File: src/rtl/alu_dword_seq.sv
// alu_dword_seq: sequences 64-bit ADD/ADC/SUB/SBC/RSB/RSC/CMP/CMN through a
//   32-bit combinational ALU (low word first, then high word with chained carry)
//   and holds the architectural NZCV flag register for those operations.
// Latency: start accepted at edge T, done pulses during cycle T+2..T+3; start is
//   accepted again from DONE, giving a 3-cycle issue interval.
// Backpressure: none; start is only taken in IDLE/DONE and is dropped (not queued)
//   while busy.
// Optional feature macro: ALU_SEQ_ABORT_EN adds input 'abort', which cancels an
//   operation in LO/HI with no result, flag update or done pulse.
// Ports:
//   clk, rst_n                       clock, async active-low reset
//   start, op, set_flags             request, opcode, flag-update enable
//   a_lo, a_hi, b_lo, b_hi           64-bit operands, sampled on acceptance
//   alu_src1, alu_src2, alu_op,
//   alu_cin                          registered drive into the external ALU
//   alu_out, alu_nzcv                ALU result and {N,Z,C,V}
//   busy, done, result_we            status; result_we = done for ops 000-101
//   result_lo, result_hi, nzcv       result registers and flag register
module alu_dword_seq #(
  parameter logic [3:0] NZCV_RESET = 4'b0000
) (
  input  logic        clk,
  input  logic        rst_n,
`ifdef ALU_SEQ_ABORT_EN
  input  logic        abort,
`endif
  input  logic        start,
  input  logic [2:0]  op,
  input  logic        set_flags,
  input  logic [31:0] a_lo,
  input  logic [31:0] a_hi,
  input  logic [31:0] b_lo,
  input  logic [31:0] b_hi,
  output logic [31:0] alu_src1,
  output logic [31:0] alu_src2,
  output logic [3:0]  alu_op,
  output logic        alu_cin,
  input  logic [31:0] alu_out,
  input  logic [3:0]  alu_nzcv,
  output logic        busy,
  output logic        done,
  output logic        result_we,
  output logic [31:0] result_lo,
  output logic [31:0] result_hi,
  output logic [3:0]  nzcv
);

  typedef enum logic [1:0] {
    S_IDLE = 2'd0,
    S_LO   = 2'd1,
    S_HI   = 2'd2,
    S_DONE = 2'd3
  } state_e;

  localparam logic [3:0] ALU_MOV = 4'b1101;

  state_e      state_q, state_d;
  logic [2:0]  op_q, op_d;
  logic        sf_q, sf_d;
  logic [31:0] a_hi_q, a_hi_d;
  logic [31:0] b_hi_q, b_hi_d;
  logic [31:0] lo_res_q, lo_res_d;
  logic        z_lo_q, z_lo_d;
  logic [31:0] res_lo_q, res_lo_d;
  logic [31:0] res_hi_q, res_hi_d;
  logic [3:0]  nzcv_q, nzcv_d;
  logic [31:0] src1_q, src1_d;
  logic [31:0] src2_q, src2_d;
  logic [3:0]  aluop_q, aluop_d;
  logic        cin_q, cin_d;

  logic        abort_w;
  logic [3:0]  lo_opc;
  logic        lo_use_c;
  logic [3:0]  hi_opc;
  logic        is_cmp_q;

`ifdef ALU_SEQ_ABORT_EN
  assign abort_w = abort;
`else
  assign abort_w = 1'b0;
`endif

  // CMP (110) and CMN (111) share op[2:1]=11: flags only, no result write.
  assign is_cmp_q = (op_q[2:1] == 2'b11);

  // Low-word opcode for the incoming request; the carry-using variants
  // (ADC/SBC/RSC) take the architectural C flag as carry-in.
  always_comb begin
    lo_opc   = 4'b0100;
    lo_use_c = 1'b0;
    case (op)
      3'b000: lo_opc = 4'b0100;
      3'b001: begin lo_opc = 4'b0101; lo_use_c = 1'b1; end
      3'b010: lo_opc = 4'b0010;
      3'b011: begin lo_opc = 4'b0110; lo_use_c = 1'b1; end
      3'b100: lo_opc = 4'b0011;
      3'b101: begin lo_opc = 4'b0111; lo_use_c = 1'b1; end
      3'b110: lo_opc = 4'b0010;
      3'b111: lo_opc = 4'b0100;
      default: lo_opc = 4'b0100;
    endcase
  end

  // High word always uses the carry-chaining form of its family.
  always_comb begin
    hi_opc = 4'b0101;
    case (op_q)
      3'b010, 3'b011, 3'b110: hi_opc = 4'b0110;
      3'b100, 3'b101:         hi_opc = 4'b0111;
      default:                hi_opc = 4'b0101;
    endcase
  end

  always_comb begin
    state_d  = state_q;
    op_d     = op_q;
    sf_d     = sf_q;
    a_hi_d   = a_hi_q;
    b_hi_d   = b_hi_q;
    lo_res_d = lo_res_q;
    z_lo_d   = z_lo_q;
    res_lo_d = res_lo_q;
    res_hi_d = res_hi_q;
    nzcv_d   = nzcv_q;
    src1_d   = src1_q;
    src2_d   = src2_q;
    aluop_d  = aluop_q;
    cin_d    = cin_q;

    case (state_q)
      S_IDLE, S_DONE: begin
        if (start) begin
          state_d = S_LO;
          op_d    = op;
          sf_d    = set_flags | (op[2:1] == 2'b11);
          a_hi_d  = a_hi;
          b_hi_d  = b_hi;
          src1_d  = a_lo;
          src2_d  = b_lo;
          aluop_d = lo_opc;
          cin_d   = lo_use_c ? nzcv_q[1] : 1'b0;
        end else begin
          state_d = S_IDLE;
          src1_d  = '0;
          src2_d  = '0;
          aluop_d = ALU_MOV;
          cin_d   = 1'b0;
        end
      end
      S_LO: begin
        if (abort_w) begin
          state_d = S_IDLE;
          src1_d  = '0;
          src2_d  = '0;
          aluop_d = ALU_MOV;
          cin_d   = 1'b0;
        end else begin
          state_d  = S_HI;
          lo_res_d = alu_out;
          z_lo_d   = alu_nzcv[2];
          src1_d   = a_hi_q;
          src2_d   = b_hi_q;
          aluop_d  = hi_opc;
          cin_d    = alu_nzcv[1];
        end
      end
      S_HI: begin
        state_d = abort_w ? S_IDLE : S_DONE;
        src1_d  = '0;
        src2_d  = '0;
        aluop_d = ALU_MOV;
        cin_d   = 1'b0;
        if (!abort_w) begin
          if (!is_cmp_q) begin
            res_lo_d = lo_res_q;
            res_hi_d = alu_out;
          end
          // 64-bit zero needs both halves zero; the rest come from the high word.
          if (sf_q) begin
            nzcv_d = {alu_nzcv[3], z_lo_q & alu_nzcv[2], alu_nzcv[1], alu_nzcv[0]};
          end
        end
      end
      default: state_d = S_IDLE;
    endcase
  end

  always_ff @(posedge clk or negedge rst_n) begin
    if (!rst_n) begin
      state_q  <= S_IDLE;
      op_q     <= 3'b000;
      sf_q     <= 1'b0;
      a_hi_q   <= '0;
      b_hi_q   <= '0;
      lo_res_q <= '0;
      z_lo_q   <= 1'b0;
      res_lo_q <= '0;
      res_hi_q <= '0;
      nzcv_q   <= NZCV_RESET;
      src1_q   <= '0;
      src2_q   <= '0;
      aluop_q  <= ALU_MOV;
      cin_q    <= 1'b0;
    end else begin
      state_q  <= state_d;
      op_q     <= op_d;
      sf_q     <= sf_d;
      a_hi_q   <= a_hi_d;
      b_hi_q   <= b_hi_d;
      lo_res_q <= lo_res_d;
      z_lo_q   <= z_lo_d;
      res_lo_q <= res_lo_d;
      res_hi_q <= res_hi_d;
      nzcv_q   <= nzcv_d;
      src1_q   <= src1_d;
      src2_q   <= src2_d;
      aluop_q  <= aluop_d;
      cin_q    <= cin_d;
    end
  end

  assign alu_src1  = src1_q;
  assign alu_src2  = src2_q;
  assign alu_op    = aluop_q;
  assign alu_cin   = cin_q;
  assign busy      = (state_q == S_LO) || (state_q == S_HI);
  assign done      = (state_q == S_DONE);
  assign result_we = done && !is_cmp_q;
  assign result_lo = res_lo_q;
  assign result_hi = res_hi_q;
  assign nzcv      = nzcv_q;

endmodule
File: config.mk
export PLATFORM = asap7
export DESIGN_NAME = alu_dword_seq
export DESIGN_NICKNAME = d
export VERILOG_FILES = /design/src/rtl/alu_dword_seq.sv
export SDC_FILE = /design/constraint.sdc
export NUM_CORES = 1
export LEC_CHECK = 0
export ABC_AREA = 1
export BUFFER_PORTS_ARGS = -buffer_cell BUFx2_ASAP7_75t_R
export CORE_MARGIN = 2
export CORE_UTILIZATION = 50
export CORNER = WC
export DETAILED_ROUTE_END_ITERATION = 8
export PLACE_DENSITY_LB_ADDON = 0.2
export RECOVER_POWER = 100
export SYNTH_ARGS = -nofsm -noshare
export SYNTH_HDL_FRONTEND = slang
export SYNTH_SLANG_ARGS = --single-unit
File: constraint.sdc
# times in ps, capacitances in fF
create_clock -name clk -period 760 [get_ports clk]
set_input_delay 152 -clock clk [delete_from_list [all_inputs] [get_ports clk]]
set_output_delay 152 -clock clk [all_outputs]
set_load 1 [all_outputs]
---- Word-level counts from Yosys, hierarchy flattened ----
Index checks and enable logic that the tools add are counted.
operators by class
  equal/unequal tests ..................... 17
  mux-type cells .......................... 14
  bitwise logic cells ..................... 3
  reductions and logical operators ........ 14
operator list
  operator                                             number
  one-hot mux 32 bit (3 select lines)                  2
  2-to-1 mux 32 bit                                    2
  one-hot mux 4 bit (6 select lines)                   1
  equality test 3 bit, second input constant           7
  equality test 3 x 2 -> 1 bit, second input constant  4
  one-hot mux 4 bit (3 select lines)                   1
  equality test 2 bit, second input constant           4
  OR reduction 2 bit                                   4
  one-hot mux 2 bit (3 select lines)                   1
  AND reduction 2 bit                                  3
  OR reduction 3 bit                                   2
  2-to-1 mux 1 bit                                     4
  2-to-1 mux 4 bit                                     1
  one-hot mux 2 bit (2 select lines)                   1
  equality test 3 x 1 -> 1 bit, second input constant  1
  zero test 3 bit                                      1
  one-hot mux 1 bit (3 select lines)                   1
  equality test 2 x 1 -> 1 bit, second input constant  1
  zero test 2 bit                                      1
  bitwise AND 1 bit                                    1
  logical AND 1 bit                                    1
  zero test 1 bit                                      1
  logical OR 1 bit                                     1
  inverter 1 bit                                       1
  OR 1 bit                                             1
storage, ports and cells
  flip-flop bits (word level) ............. 240
  input bits .............................. 171

---- Depth between registers and ports, before layout ----
Gate-level depths: netlist (run 1).
  depth after elaboration ................. 6
  mapped depth ............................ 6
  mapped depth without buffers ............ 5

---- Least setup slack after synthesis (run 1) ----
OpenSTA, ideal clock, no wires.
  path type ............................... reg-to-output
  start ................................... register state_q[0]
  end ..................................... output busy
  data arrival time ....................... 213.1 ps
  data required time ...................... 608.0 ps
  setup slack ............................. 394.9 ps
  cell stages (with the launch flop) ...... 3
  buffers on the path ..................... 0
  path through ............................ DFFASRHQNx1 -> XNOR2x2 -> INVx1
on the way
  word-level cells in the longest chain between the ends .. 2
ends and longest elaborated chain
  what                                                                 line  source
  from (decl)                                                          57    state_e state_q, state_d;
  from (signal assigned)                                               206   state_q <= state_d;
  equality test 2 x 1 -> 1 bit or equality test 2 bit (tied branches)  227   assign busy = (state_q == S_LO) || (state_q == S_HI);
  logical OR 1 bit *                                                   227
  to (decl)                                                            40    output logic busy,
Mark *: on every way between the ends. The rest lies on a longest branch, timed or not.

==> out/summary.md, run 1 <==
• **outcome** finished with violations
• **failing checks** slew limit
• **Worst IR Drop VDD** 2.35 mV
• **Clock H-tree levels** 1
• **top-level port count** 311
• **number of nets in the final layout** 1887
• **GRT overflow** 0
• **number of CTS-inserted buffers** 29
• **RSZ-0062 raised after global routing** false
• **residual DRC count** 0
• **die width** 22.3 um
• **number of instances on the worst hold path** 3
• **cell family with the largest share of critical-path delay** buffers and inverters
• **static leakage** 1830 nW
• **area of the die** 496 um^2
• **area share of fa/ha/maj cells after synthesis** 0
• **Mapped Avg Cell Area** 0.141 um^2
• **area growth from synthesis to layout** 25.1%
• **DR vias/cell** 6.07
• **Sum Neg Setup Slack** 0 ps
• **placeable core area** 329 um^2
• **number of placement rows** 67
• **hold violation count in the final report** 0
• **relative slew slack** -0.926
• **cell seen most often among critical-path stages** BUFx2
• **Root Buffer Master** BUFx4
• **WS Path Type** primary input to asynchronous set/reset pin
• **delay of the slowest cell on the worst path** 289 ps
• **kind of capture point of the worst setup path** asynchronous set/reset pin
• **leading cell type in the layout, fill and taps excluded** INVx1
• **main combinational cell family by area after synthesis** compound AO/OA/AOI/OAI gates
• **worst clock skew** 13.3 ps
• **achievable frequency** 1.65 GHz
• **Hold Crit Class** primary input to register
• **fraction of the yosys area taken by sequential cells** 0.545
• **Final Critical Period** 605 ps
• **hold buffer count at cts** 0
• **detailed-route wire length** 3730 um
• **complex-gate fraction of the synthesized area** 0.257
• **measured slew at the worst slew-check pin** 616 ps
• **startpoint of the most critical register-to-register path** state_q[1]
• **placed inst area** 201 um^2
• **Setup Viol. Count Final** 0
• **effective utilization at floorplan** 0.507
• **fraction of post-synthesis cell area in the top cell type by area** 0.545
• **number of setup buffers added after CTS** 0
• **1st-iter DRT viols** 250
• **cell accounting for the most synthesized area** DFFASRHQNx1
• **number of buffers added on ports** 310
• **half-perimeter wire length after detailed placement** 2810 um
• **pin count of the biggest net entering global routing** 92
• **max-cap violations** 0
• **worst-case hold path end point** a_hi_q[9]
• **number of distinct library cells after synthesis** 18
• **vias after detailed routing** 11400
• **reg-to-reg slack, setup** 171 ps
• **Total GRT Usage** 0.0901
• **largest fanout on the critical path** 91
• **source-to-sink clock delay at the later pin of the worst-skew pair** 146 ps
• **final number of max-transition violations** 248
• **#FFs+latches synth** 240
• **total non-filler cell area in the finished layout** 209 um^2
• **commonest cells after routing, fill and taps aside** INVx1, OAI21x1, BUFx2, DFFASRHQNx1, TIEHIx1
• **beginning of the worst hold path** a_hi[9]
• **first-pass GRT wire length** 5880 um
• **gpl congestion** 0.554
• **synthesized netlist cell count** 1182
• **number of optimization iterations in the first detailed-route pass** 4
• **final cell count without fillers** 1872
• **cell area after synthesis** 167 um^2
• **Fillers** 1838
• **CP bufs+invs** 2
• **cell count of the worst reg-to-reg path** 4
• **Max Buffers Root-to-Sink** 3
• **CP Data Arrival Time** 768 ps
• **worst-case hold slack** 29.2 ps
• **simple logic cell fraction of the synthesized area** 0.0658
• **number of global-route vias before repair** 10700
• **Worst setup SP type** primary input
• **wire length per cell** 1.99 um
• **critical path data required time** 924 ps
• **chain of cells forming the critical path** BUFx2, BUFx2
• **post-route fraction of the period consumed by the critical path** 0.796
• **power per cell area** 6910 nW/um^2
• **Antenna Cells** 0
• **Crit-path slowest cell** BUFx2
• **PostCTS Resize Cnt** 0
• **PnR Total Power** 0.00144 W
• **final antenna-violating net count** 0
• **share of final-layout standard cells stronger than drive strength 1** 0.222
• **ranking of synthesized cells by area** DFFASRHQNx1, OAI21x1, INVx1
• **post-synthesis share of cell area spent on xor and xnor gates** 0.000961
• **die height** 22.3 um
• **total number of cells along the worst setup path** 2
• **Num Clock Sinks** 240
• **r2r endpoint** alu_src2[30]
• **clock transition at the register clock pins on the worst setup and hold paths after CTS** 24 ps
• **post-placement cell count** 1819
• **Yosys warnings** 1
• **CTS tree** built
[routing by layer]
layer  track usage  wire [um]
M2           0.184       1230
M3           0.160       1610
M4          0.0590        566
M5          0.0457        323
M6        0.000368          1
M7               0          0
[synth_stat cells]
library cell  instances
NAND2x2               1
XNOR2x2               1
AO21x1               34
AND3x1                1
OA21x2                2
BUFx3                28
NAND2x1              81
AND2x2                1
TIEHIx1               1
OAI21x1             338
INVx1               374
BUFx6f                1
AOI21x1               3
NOR2x1               39
BUFx2                30
DFFASRHQNx1         240
NAND3x1               1
BUFx4f                6
[worst max path at each step]
stage	start	endpoint	slack, ps
after floorplan	state_q[0]	busy	395
after global placement	state_q[1]	result_hi[2]	284
after detailed placement	state_q[1]	result_hi[4]	275
after CTS	state_q[1]	busy	189
after global routing	rst_n	alu_src2[12]	117
final	rst_n	alu_src2[12]	155
[cell type report]
| class | count | area, um^2 | area share |
|---|---|---|---|
| Multi-Input combinational cell | 502 | 54.0 | 0.259 |
| Timing Repair Buffer | 329 | 24.5 | 0.117 |
| Tie cell | 240 | 10.5 | 0.0503 |
| Inverter | 374 | 16.4 | 0.0784 |
| Tap cell | 134 | 3.91 | 0.0187 |
| Sequential cell | 240 | 91.0 | 0.436 |
| Clock buffer | 53 | 8.56 | 0.0410 |
[worst reg2reg max path: cells and delay by family, from the launching register on]
family	cells	stage delay (ps)
flops	1	118
simple gates	1	181
xor+xnor	1	80
buf+inv	1	158
compound gates	1	40
[power by group]
part,switching (W),internal (W),leakage [nW]
logic,0.000413,0.000242,1140
clock network,0.000102,0.000167,160
registers,0.0000513,0.000466,536
total,0.000567,0.000874,1830
[sequential cells by signal, indices dropped and copies added (netlist names)]
name,flops
b_hi_q,32
sf_q,1
nzcv,4
alu_src2,32
alu_op,4
lo_res_q,32
op_q,3
alu_src1,32
result_lo,32
state_q,2
a_hi_q,32
result_hi,32
alu_cin,1
z_lo_q,1
[logic make-up after synthesis]
logic type,Yosys count
AO/OA/AOI/OAI,377
XOR/XNOR,1
buffers and inverters,439
AND/OR/NAND/NOR,124
flip-flops,240
other,1
[through the flow]
| stage | utilization | setup WS [ps] |
|---|---|---|
| finish | 0.634 | 155 |
| global route | 0.634 | 117 |
| CTS | 0.635 | 189 |
| detailed placement | 0.609 | 275 |
| global placement | 0.609 | 284 |
| floorplan | - | 395 |
No activity file was read; power rests on OpenSTA's default activity.
==> run 2, diff against run 1 <==
ABC_AREA = 0   (was 1)
CORE_UTILIZATION = 49   (was 50)
clock period = 490 ps   (was 760 ps; I/O delays follow)
==> out/summary.md, run 2 <==
• **static leakage** 1880 nW, +2.6%
• **Total GRT Usage** 0.105, +0.0152
• **top_reg_cell synth** DFFASRHQNx1
• **placeable core area** 311 um^2, -5.6%
• **number of nets in the final layout** 1937, +2.6%
• **fraction of the yosys area taken by sequential cells** 0.588, +0.0430
• **max-cap violations** 0, unchanged
• **GRT overflow** 0, unchanged
• **measured slew at the worst slew-check pin** 451 ps, -165 ps
• **number of global-route vias before repair** 11800, +10%
• **Yosys warnings** 1, unchanged
• **cell area after synthesis** 155 um^2, -7.3%
• **chain of cells forming the critical path** BUFx10, BUFx2, INVx1, BUFx3, AND4x1, AO21x1
• **kind of capture point of the worst setup path** register
• **cell count of the worst reg-to-reg path** 6, +2
• **CP Data Arrival Time** 592 ps, -176 ps
• **source-to-sink clock delay at the later pin of the worst-skew pair** 148 ps, +2 ps
• **RSZ-0062 raised after global routing** true
• **synthesized netlist cell count** 1059, -10%
• **critical path data required time** 601 ps, -323 ps
• **detailed-route wire length** 4380 um, +17%
• **M4 WL post-DR** 692 um, +22%
• **Worst setup SP type** register
• **commonest cells after routing, fill and taps aside** BUFx2, INVx1, DFFASRHQNx1, TIEHIx1, AO21x1
• **power per cell area** 10800 nW/um^2, +56%
• **beginning of the worst hold path** b_lo[28]
• **number of instances on the worst hold path** 3, unchanged
• **pin count of the biggest net entering global routing** 69, -25%
• **number of distinct library cells after synthesis** 26, +8
• **number of CTS-inserted buffers** 30, +3.4%
• **Setup Viol. Count Final** 0, unchanged
• **Hold Crit Class** primary input to register
• **hold violation count in the final report** 0, unchanged
• **area of the die** 474 um^2, -4.5%
• **number of optimization iterations in the first detailed-route pass** 4, unchanged
• **die height** 21.8 um, -2.3%
• **share of final-layout standard cells stronger than drive strength 1** 0.367, +0.145
• **r2r endpoint** result_hi[24]
• **relative slew slack** -0.410, +0.517
• **final number of max-transition violations** 65, -74%
• **largest fanout on the critical path** 34, -63%
• **half-perimeter wire length after detailed placement** 2890 um, +2.8%
• **share of synthesized registers carrying an async set or reset** 1.00, unchanged
• **vias after detailed routing** 12800, +13%
• **number of buffers added on ports** 310, unchanged
• **area growth from synthesis to layout** 35.5%
• **total non-filler cell area in the finished layout** 210 um^2, +0.41%
• **achievable frequency** 2.08 GHz
• **fraction of post-synthesis cell area in the top cell type by area** 0.588, +0.0430
• **worst-case hold path end point** alu_src2[28]
• **Max Buffers Root-to-Sink** 3, unchanged
• **1st-iter DRT viols** 416, +66%
• **WS Path Type** register to register
• **cell accounting for the most synthesized area** DFFASRHQNx1
• **reg-to-reg slack, setup** 8 ps, -162 ps
• **Sum Neg Setup Slack** 0 ps, unchanged
• **worst clock skew** 10.9 ps, -2.41 ps
• **most numerous cell in the Yosys netlist** INVx1
• **number of placement rows** 65, -3.0%
• **detailed-routing wirelength on M2** 1320 um, +7.8%
• **residual DRC count** 0, unchanged
• **Final Critical Period** 482 ps
• **Worst IR Drop VDD** 4.10 mV, +75%
• **Mapped Avg Cell Area** 0.146 um^2, +3.5%
• **gpl congestion** 0.574, +3.7%
• **die width** 21.8 um, -2.3%
• **PnR worst setup slack** 8.48 ps, -147 ps
• **delay of the slowest cell on the worst path** 107 ps, -182 ps
• **post-route fraction of the period consumed by the critical path** 0.983
• **first-pass GRT wire length** 6550 um, +11%
• **startpoint of the most critical register-to-register path** state_q[1]
• **top-level port count** 311, unchanged
• **clock transition at the register clock pins on the worst setup and hold paths after CTS** 24 ps, about the same
• **worst setup slack after placement** 67.5 ps, -207 ps
• **placed inst area** 183 um^2, -8.7%
• **Num Clock Sinks** 240, unchanged
• **routed wl M3** 2090 um, +30%
• **Antenna Cells** 0, unchanged
• **leading cell type in the layout, fill and taps excluded** BUFx2
• **CTS tree** built
• **failing checks** slew limit
• **wire length per cell** 2.28 um, +15%
• **Crit-path slowest cell** DFFASRHQNx1
• **Root Buffer Master** BUFx4
• **DR vias/cell** 6.70, +10%
• **outcome** finished with violations
• **Clock H-tree levels** 1, unchanged
• **final antenna-violating net count** 0, unchanged
• **effective utilization at floorplan** 0.498, -0.00931
• **#FFs+latches synth** 240, unchanged
• **ranking of synthesized cells by area** DFFASRHQNx1, AO21x1, INVx1
• **most common library cells after synthesis** INVx1, DFFASRHQNx1, BUFx2
==> run 2: changes by cell type after synthesis, moves of 37 or more <==
cell     change
INVx1      -131
NOR2x1      -37
AO32x1      +66
AO21x1      +98
BUFx2      +109
OAI21x1    -336
AND4x1      +64
NAND2x1     -78
AND3x1      +99
==> run 2: final cells by class <==
type | count | area (um^2)
clock buffer | 51 | 8.15
clock inverter | 1 | 0.117
fill | 1573 | 101
inverter | 243 | 10.7
multi-input combinational | 426 | 42.0
sequential | 240 | 91.0
tap | 130 | 3.79
tie | 240 | 10.5
timing repair buffer | 585 | 43.4
==> run 2: cell families after synthesis <==
family / after synthesis / synth area share
buffers and inverters: 392 / 0.142
adders and majority gates: 2 / 0.00170
other: 1 / 0.000283
DFF: 240 / 0.588
AOI/OAI and AO/OA: 243 / 0.158
and+or+nand+nor: 180 / 0.110
xor gates and xnor gates: 1 / 0.00113
==> run 2: worst max-delay path: cells and delay by family, from the launching register on <==
family,cells,cell delay (ps)
DFF,1,107
AOI/OAI and AO/OA,1,26
and+or+nand+nor,1,62
buffers and inverters,4,240
==> run 2: worst max-delay path by stage <==
stage / startpoint / endpoint / slack, ps / depth (start not counted)
final: state_q[1] / result_hi[24] / 8 / 6
after detailed placement: state_q[0] / result_hi[26] / 68 / 4
after floorplan: op_q[2] / result_we / 102 / 4
after global routing: state_q[1] / result_we / -8 / 4
after CTS: op_q[1] / result_we / -9 / 3
after global placement: state_q[0] / result_hi[26] / 72 / 4
==> run 2: per-layer routing <==
metal	GRT usage	vias to the layer above
M6	0	0
M3	0.211	1282
M4	0.0474	239
M7	0	-
M1	-	4594
M5	0.0373	2
M2	0.222	6727
==> run 2: stage by stage <==
stage               hold slack [ps]  power (W)  instances   util
floorplan                      55.2    0.00164       1298      -
detailed placement             83.4    0.00180       1615  0.589
global placement               82.9    0.00179       1615  0.589
CTS                         0.00383    0.00225       1877  0.666
global route                  0.156    0.00235       1916  0.674
finish                         9.36    0.00227       1916  0.674
==> run 2: power by group <==
| part | internal (W) | leakage, nW | switching, W | total [W] |
|---|---|---|---|---|
| Sequential | 0.000749 | 552 | 0.0000868 | 0.000836 |
| Clock | 0.000247 | 153 | 0.000158 | 0.000405 |
| Combinational | 0.000469 | 1170 | 0.000554 | 0.00102 |
==> run 2: timing repair <==
action | 4_1_cts | 5_1_grt
endpoints found under the hold margin | 267 | 33
setup buffers | 9 | 6
hold buffers | 198 | 33
gates cloned | 3 | 0
setup endpoints to repair | 3 | 2
pin swaps | 1 | 1
resized for setup | 8 | 3
==> run 3, diff against run 2 <==
CORE_MARGIN = 1.5   (was 2)
CORE_UTILIZATION = 36   (was 49)
==> out/summary.md, run 3 (synthesized netlist as in run 2, its figures left out) <==
• **outcome** finished with violations
• **failing checks** slew limit
• **largest fanout on the critical path** 4, -88%
• **number of nets in the final layout** 1943, +0.31%
• **PnR worst setup slack** 8.97 ps, +0.485 ps
• **number of optimization iterations in the first detailed-route pass** 4, unchanged
• **CP Data Arrival Time** 383 ps, -209 ps
• **1st-iter DRT viols** 415, -0.24%
• **share of final-layout standard cells stronger than drive strength 1** 0.370, +0.00303
• **Worst setup SP type** register
• **worst-case hold slack** 18.9 ps, +9.57 ps
• **cell count of the worst reg-to-reg path** 6, unchanged
• **number of instances on the worst hold path** 3, unchanged
• **worst setup slack after placement** 49.7 ps, -17.8 ps
• **Root Buffer Master** BUFx4
• **die height** 23.7 um, +9.0%
• **M4 WL post-DR** 554 um, -20%
• **leading cell type in the layout, fill and taps excluded** BUFx2
• **Setup Viol. Count Final** 0, unchanged
• **kind of capture point of the worst setup path** output pin
• **commonest cells after routing, fill and taps aside** BUFx2, INVx1, DFFASRHQNx1, TIEHIx1, AO21x1
• **die width** 23.7 um, +9.0%
• **number of CTS-inserted buffers** 31, +3.3%
• **detailed-route wire length** 4430 um, +1.2%
• **power per cell area** 10800 nW/um^2, -0.45%
• **M3 usage in global routing** 0.185, -0.0263
• **Hold Crit Class** primary input to register
• **hold violation count in the final report** 0, unchanged
• **effective utilization at floorplan** 0.365, -0.133
• **Max Buffers Root-to-Sink** 3, unchanged
• **static leakage** 1880 nW, +0.19%
• **most used routing layer** M2
• **detailed-routing wirelength on M2** 1590 um, +20%
• **area of the die** 563 um^2, +19%
• **Final Critical Period** 481 ps, -0.485 ps
• **post-placement cell count** 1637, +1.4%
• **final antenna-violating net count** 0, unchanged
• **relative slew slack** -0.0544, +0.355
• **Finished Core Util** 0.496, -0.178
• **number of buffers added on ports** 310, unchanged
• **source-to-sink clock delay at the later pin of the worst-skew pair** 150 ps, +3 ps
• **Num Clock Sinks** 240, unchanged
• **Antenna Cells** 0, unchanged
• **vias after detailed routing** 12700, -1.4%
• **startpoint of the most critical register-to-register path** state_q[1]
• **Clock H-tree levels** 1, unchanged
• **top-level port count** 311, unchanged
• **residual DRC count** 0, unchanged
• **number of global-route vias before repair** 12000, +1.6%
• **M2 demand-to-capacity share in global routing** 0.203, -0.0190
• **number of placement rows** 76, +17%
• **pin count of the biggest net entering global routing** 71, +2.9%
• **Total GRT Usage** 0.0920, -0.0134
• **area growth from synthesis to layout** 36.1%
• **routed wl M3** 2070 um, -1.1%
• **clock transition at the register clock pins on the worst setup and hold paths after CTS** 23 ps, about the same
• **max-cap violations** 0, unchanged
• **final number of max-transition violations** 40, -38%
• **WS Path Type** register to output pin
• **gpl congestion** 0.552, -3.9%
• **Worst IR Drop VDD** 4.18 mV, +1.9%
• **measured slew at the worst slew-check pin** 337 ps, -114 ps
• **final cell count without fillers** 1945, +1.5%
• **half-perimeter wire length after detailed placement** 2780 um, -3.8%
• **worst clock skew** 12.4 ps, +1.45 ps
• **achievable frequency** 2.08 GHz, +0.10%
• **critical path data required time** 392 ps, -209 ps
• **placeable core area** 424 um^2, +37%
• **M4 usage in global routing** 0.0409, -0.00644
• **CTS tree** built
• **Sum Neg Setup Slack** 0 ps, unchanged
• **beginning of the worst hold path** alu_nzcv[0]
• **first-pass GRT wire length** 6690 um, +2.1%
• **DR vias/cell** 6.51, -2.9%
• **RSZ-0062 raised after global routing** true
• **GRT overflow** 0, unchanged
• **post-route fraction of the period consumed by the critical path** 0.982, -0.000989
• **launching instance or port of the critical path** state_q[1]
• **wire length per cell** 2.28 um, -0.32%
run 3: changes by cell type in the layout (fill, tap and decap cells not counted), moves of 2 or more:
| cell | delta |
|---|---|
| BUFx2 | +10 |
| BUFx3 | -5 |
| BUFx8 | -4 |
| BUFx6f | +3 |
| BUFx12 | +2 |
| INVx3 | +2 |
run 3: cell type report:
cell class	instances	area [um^2]
clock buffer	53	8.02
clock inverter	1	0.0729
inverter	243	10.7
timing repair buffer	590	44.0
tie	240	10.5
multi-input combinational	426	41.9
sequential	240	91.0
fill	2194	214
tap	152	4.43
run 3: repair_timing:
| action | CTS | global route |
|---|---|---|
| setup endpoints to repair | 3 | 4 |
| gates cloned | 5 | 0 |
| endpoints found under the hold margin | 265 | 6 |
| hold buffers | 229 | 6 |
| pin swaps | 0 | 0 |
| setup buffers | 13 | 1 |
run 3: worst max-delay path, cell delays in order (launching register included):
cell and delay (ps):
DFFASRHQNx1 111, BUFx3 43, XNOR2x1 35, INVx2 19, BUFx6f 25
run 3: per-layer routing:
metal	share of wire	vias to the layer above
M3	0.47	945
M7	0	-
M5	0.049	0
M6	0	0
M2	0.36	6920
M1	-	4607
M4	0.13	193
run 3: final timing paths:
path,end,slack [ps]
worst min-delay path,nzcv[0],19
min in group asynchronous,op_q[0],69
worst min register to register,nzcv[2],84
worst max-delay path,busy,9
max in group asynchronous,alu_src2[12],181
worst max register to register,a_hi_q[19],19
run 3: report_power, final:
group | leakage [nW] | internal, W | total, W | switching, W
Combinational | 1180 | 0.000473 | 0.00103 | 0.000555
Clock | 148 | 0.000240 | 0.000402 | 0.000162
Sequential | 552 | 0.000748 | 0.000835 | 0.0000857
Total | 1880 | 0.00146 | 0.00227 | 0.000803
run 3: through the flow:
step / power [W] / cell area (um^2)
2_1_floorplan: 0.00164 / 165
3_3_place_gp: 0.00180 / 184
3_5_place_dp: 0.00181 / 184
4_1_cts: 0.00228 / 210
5_1_grt: 0.00236 / 211
6_report: 0.00227 / 211
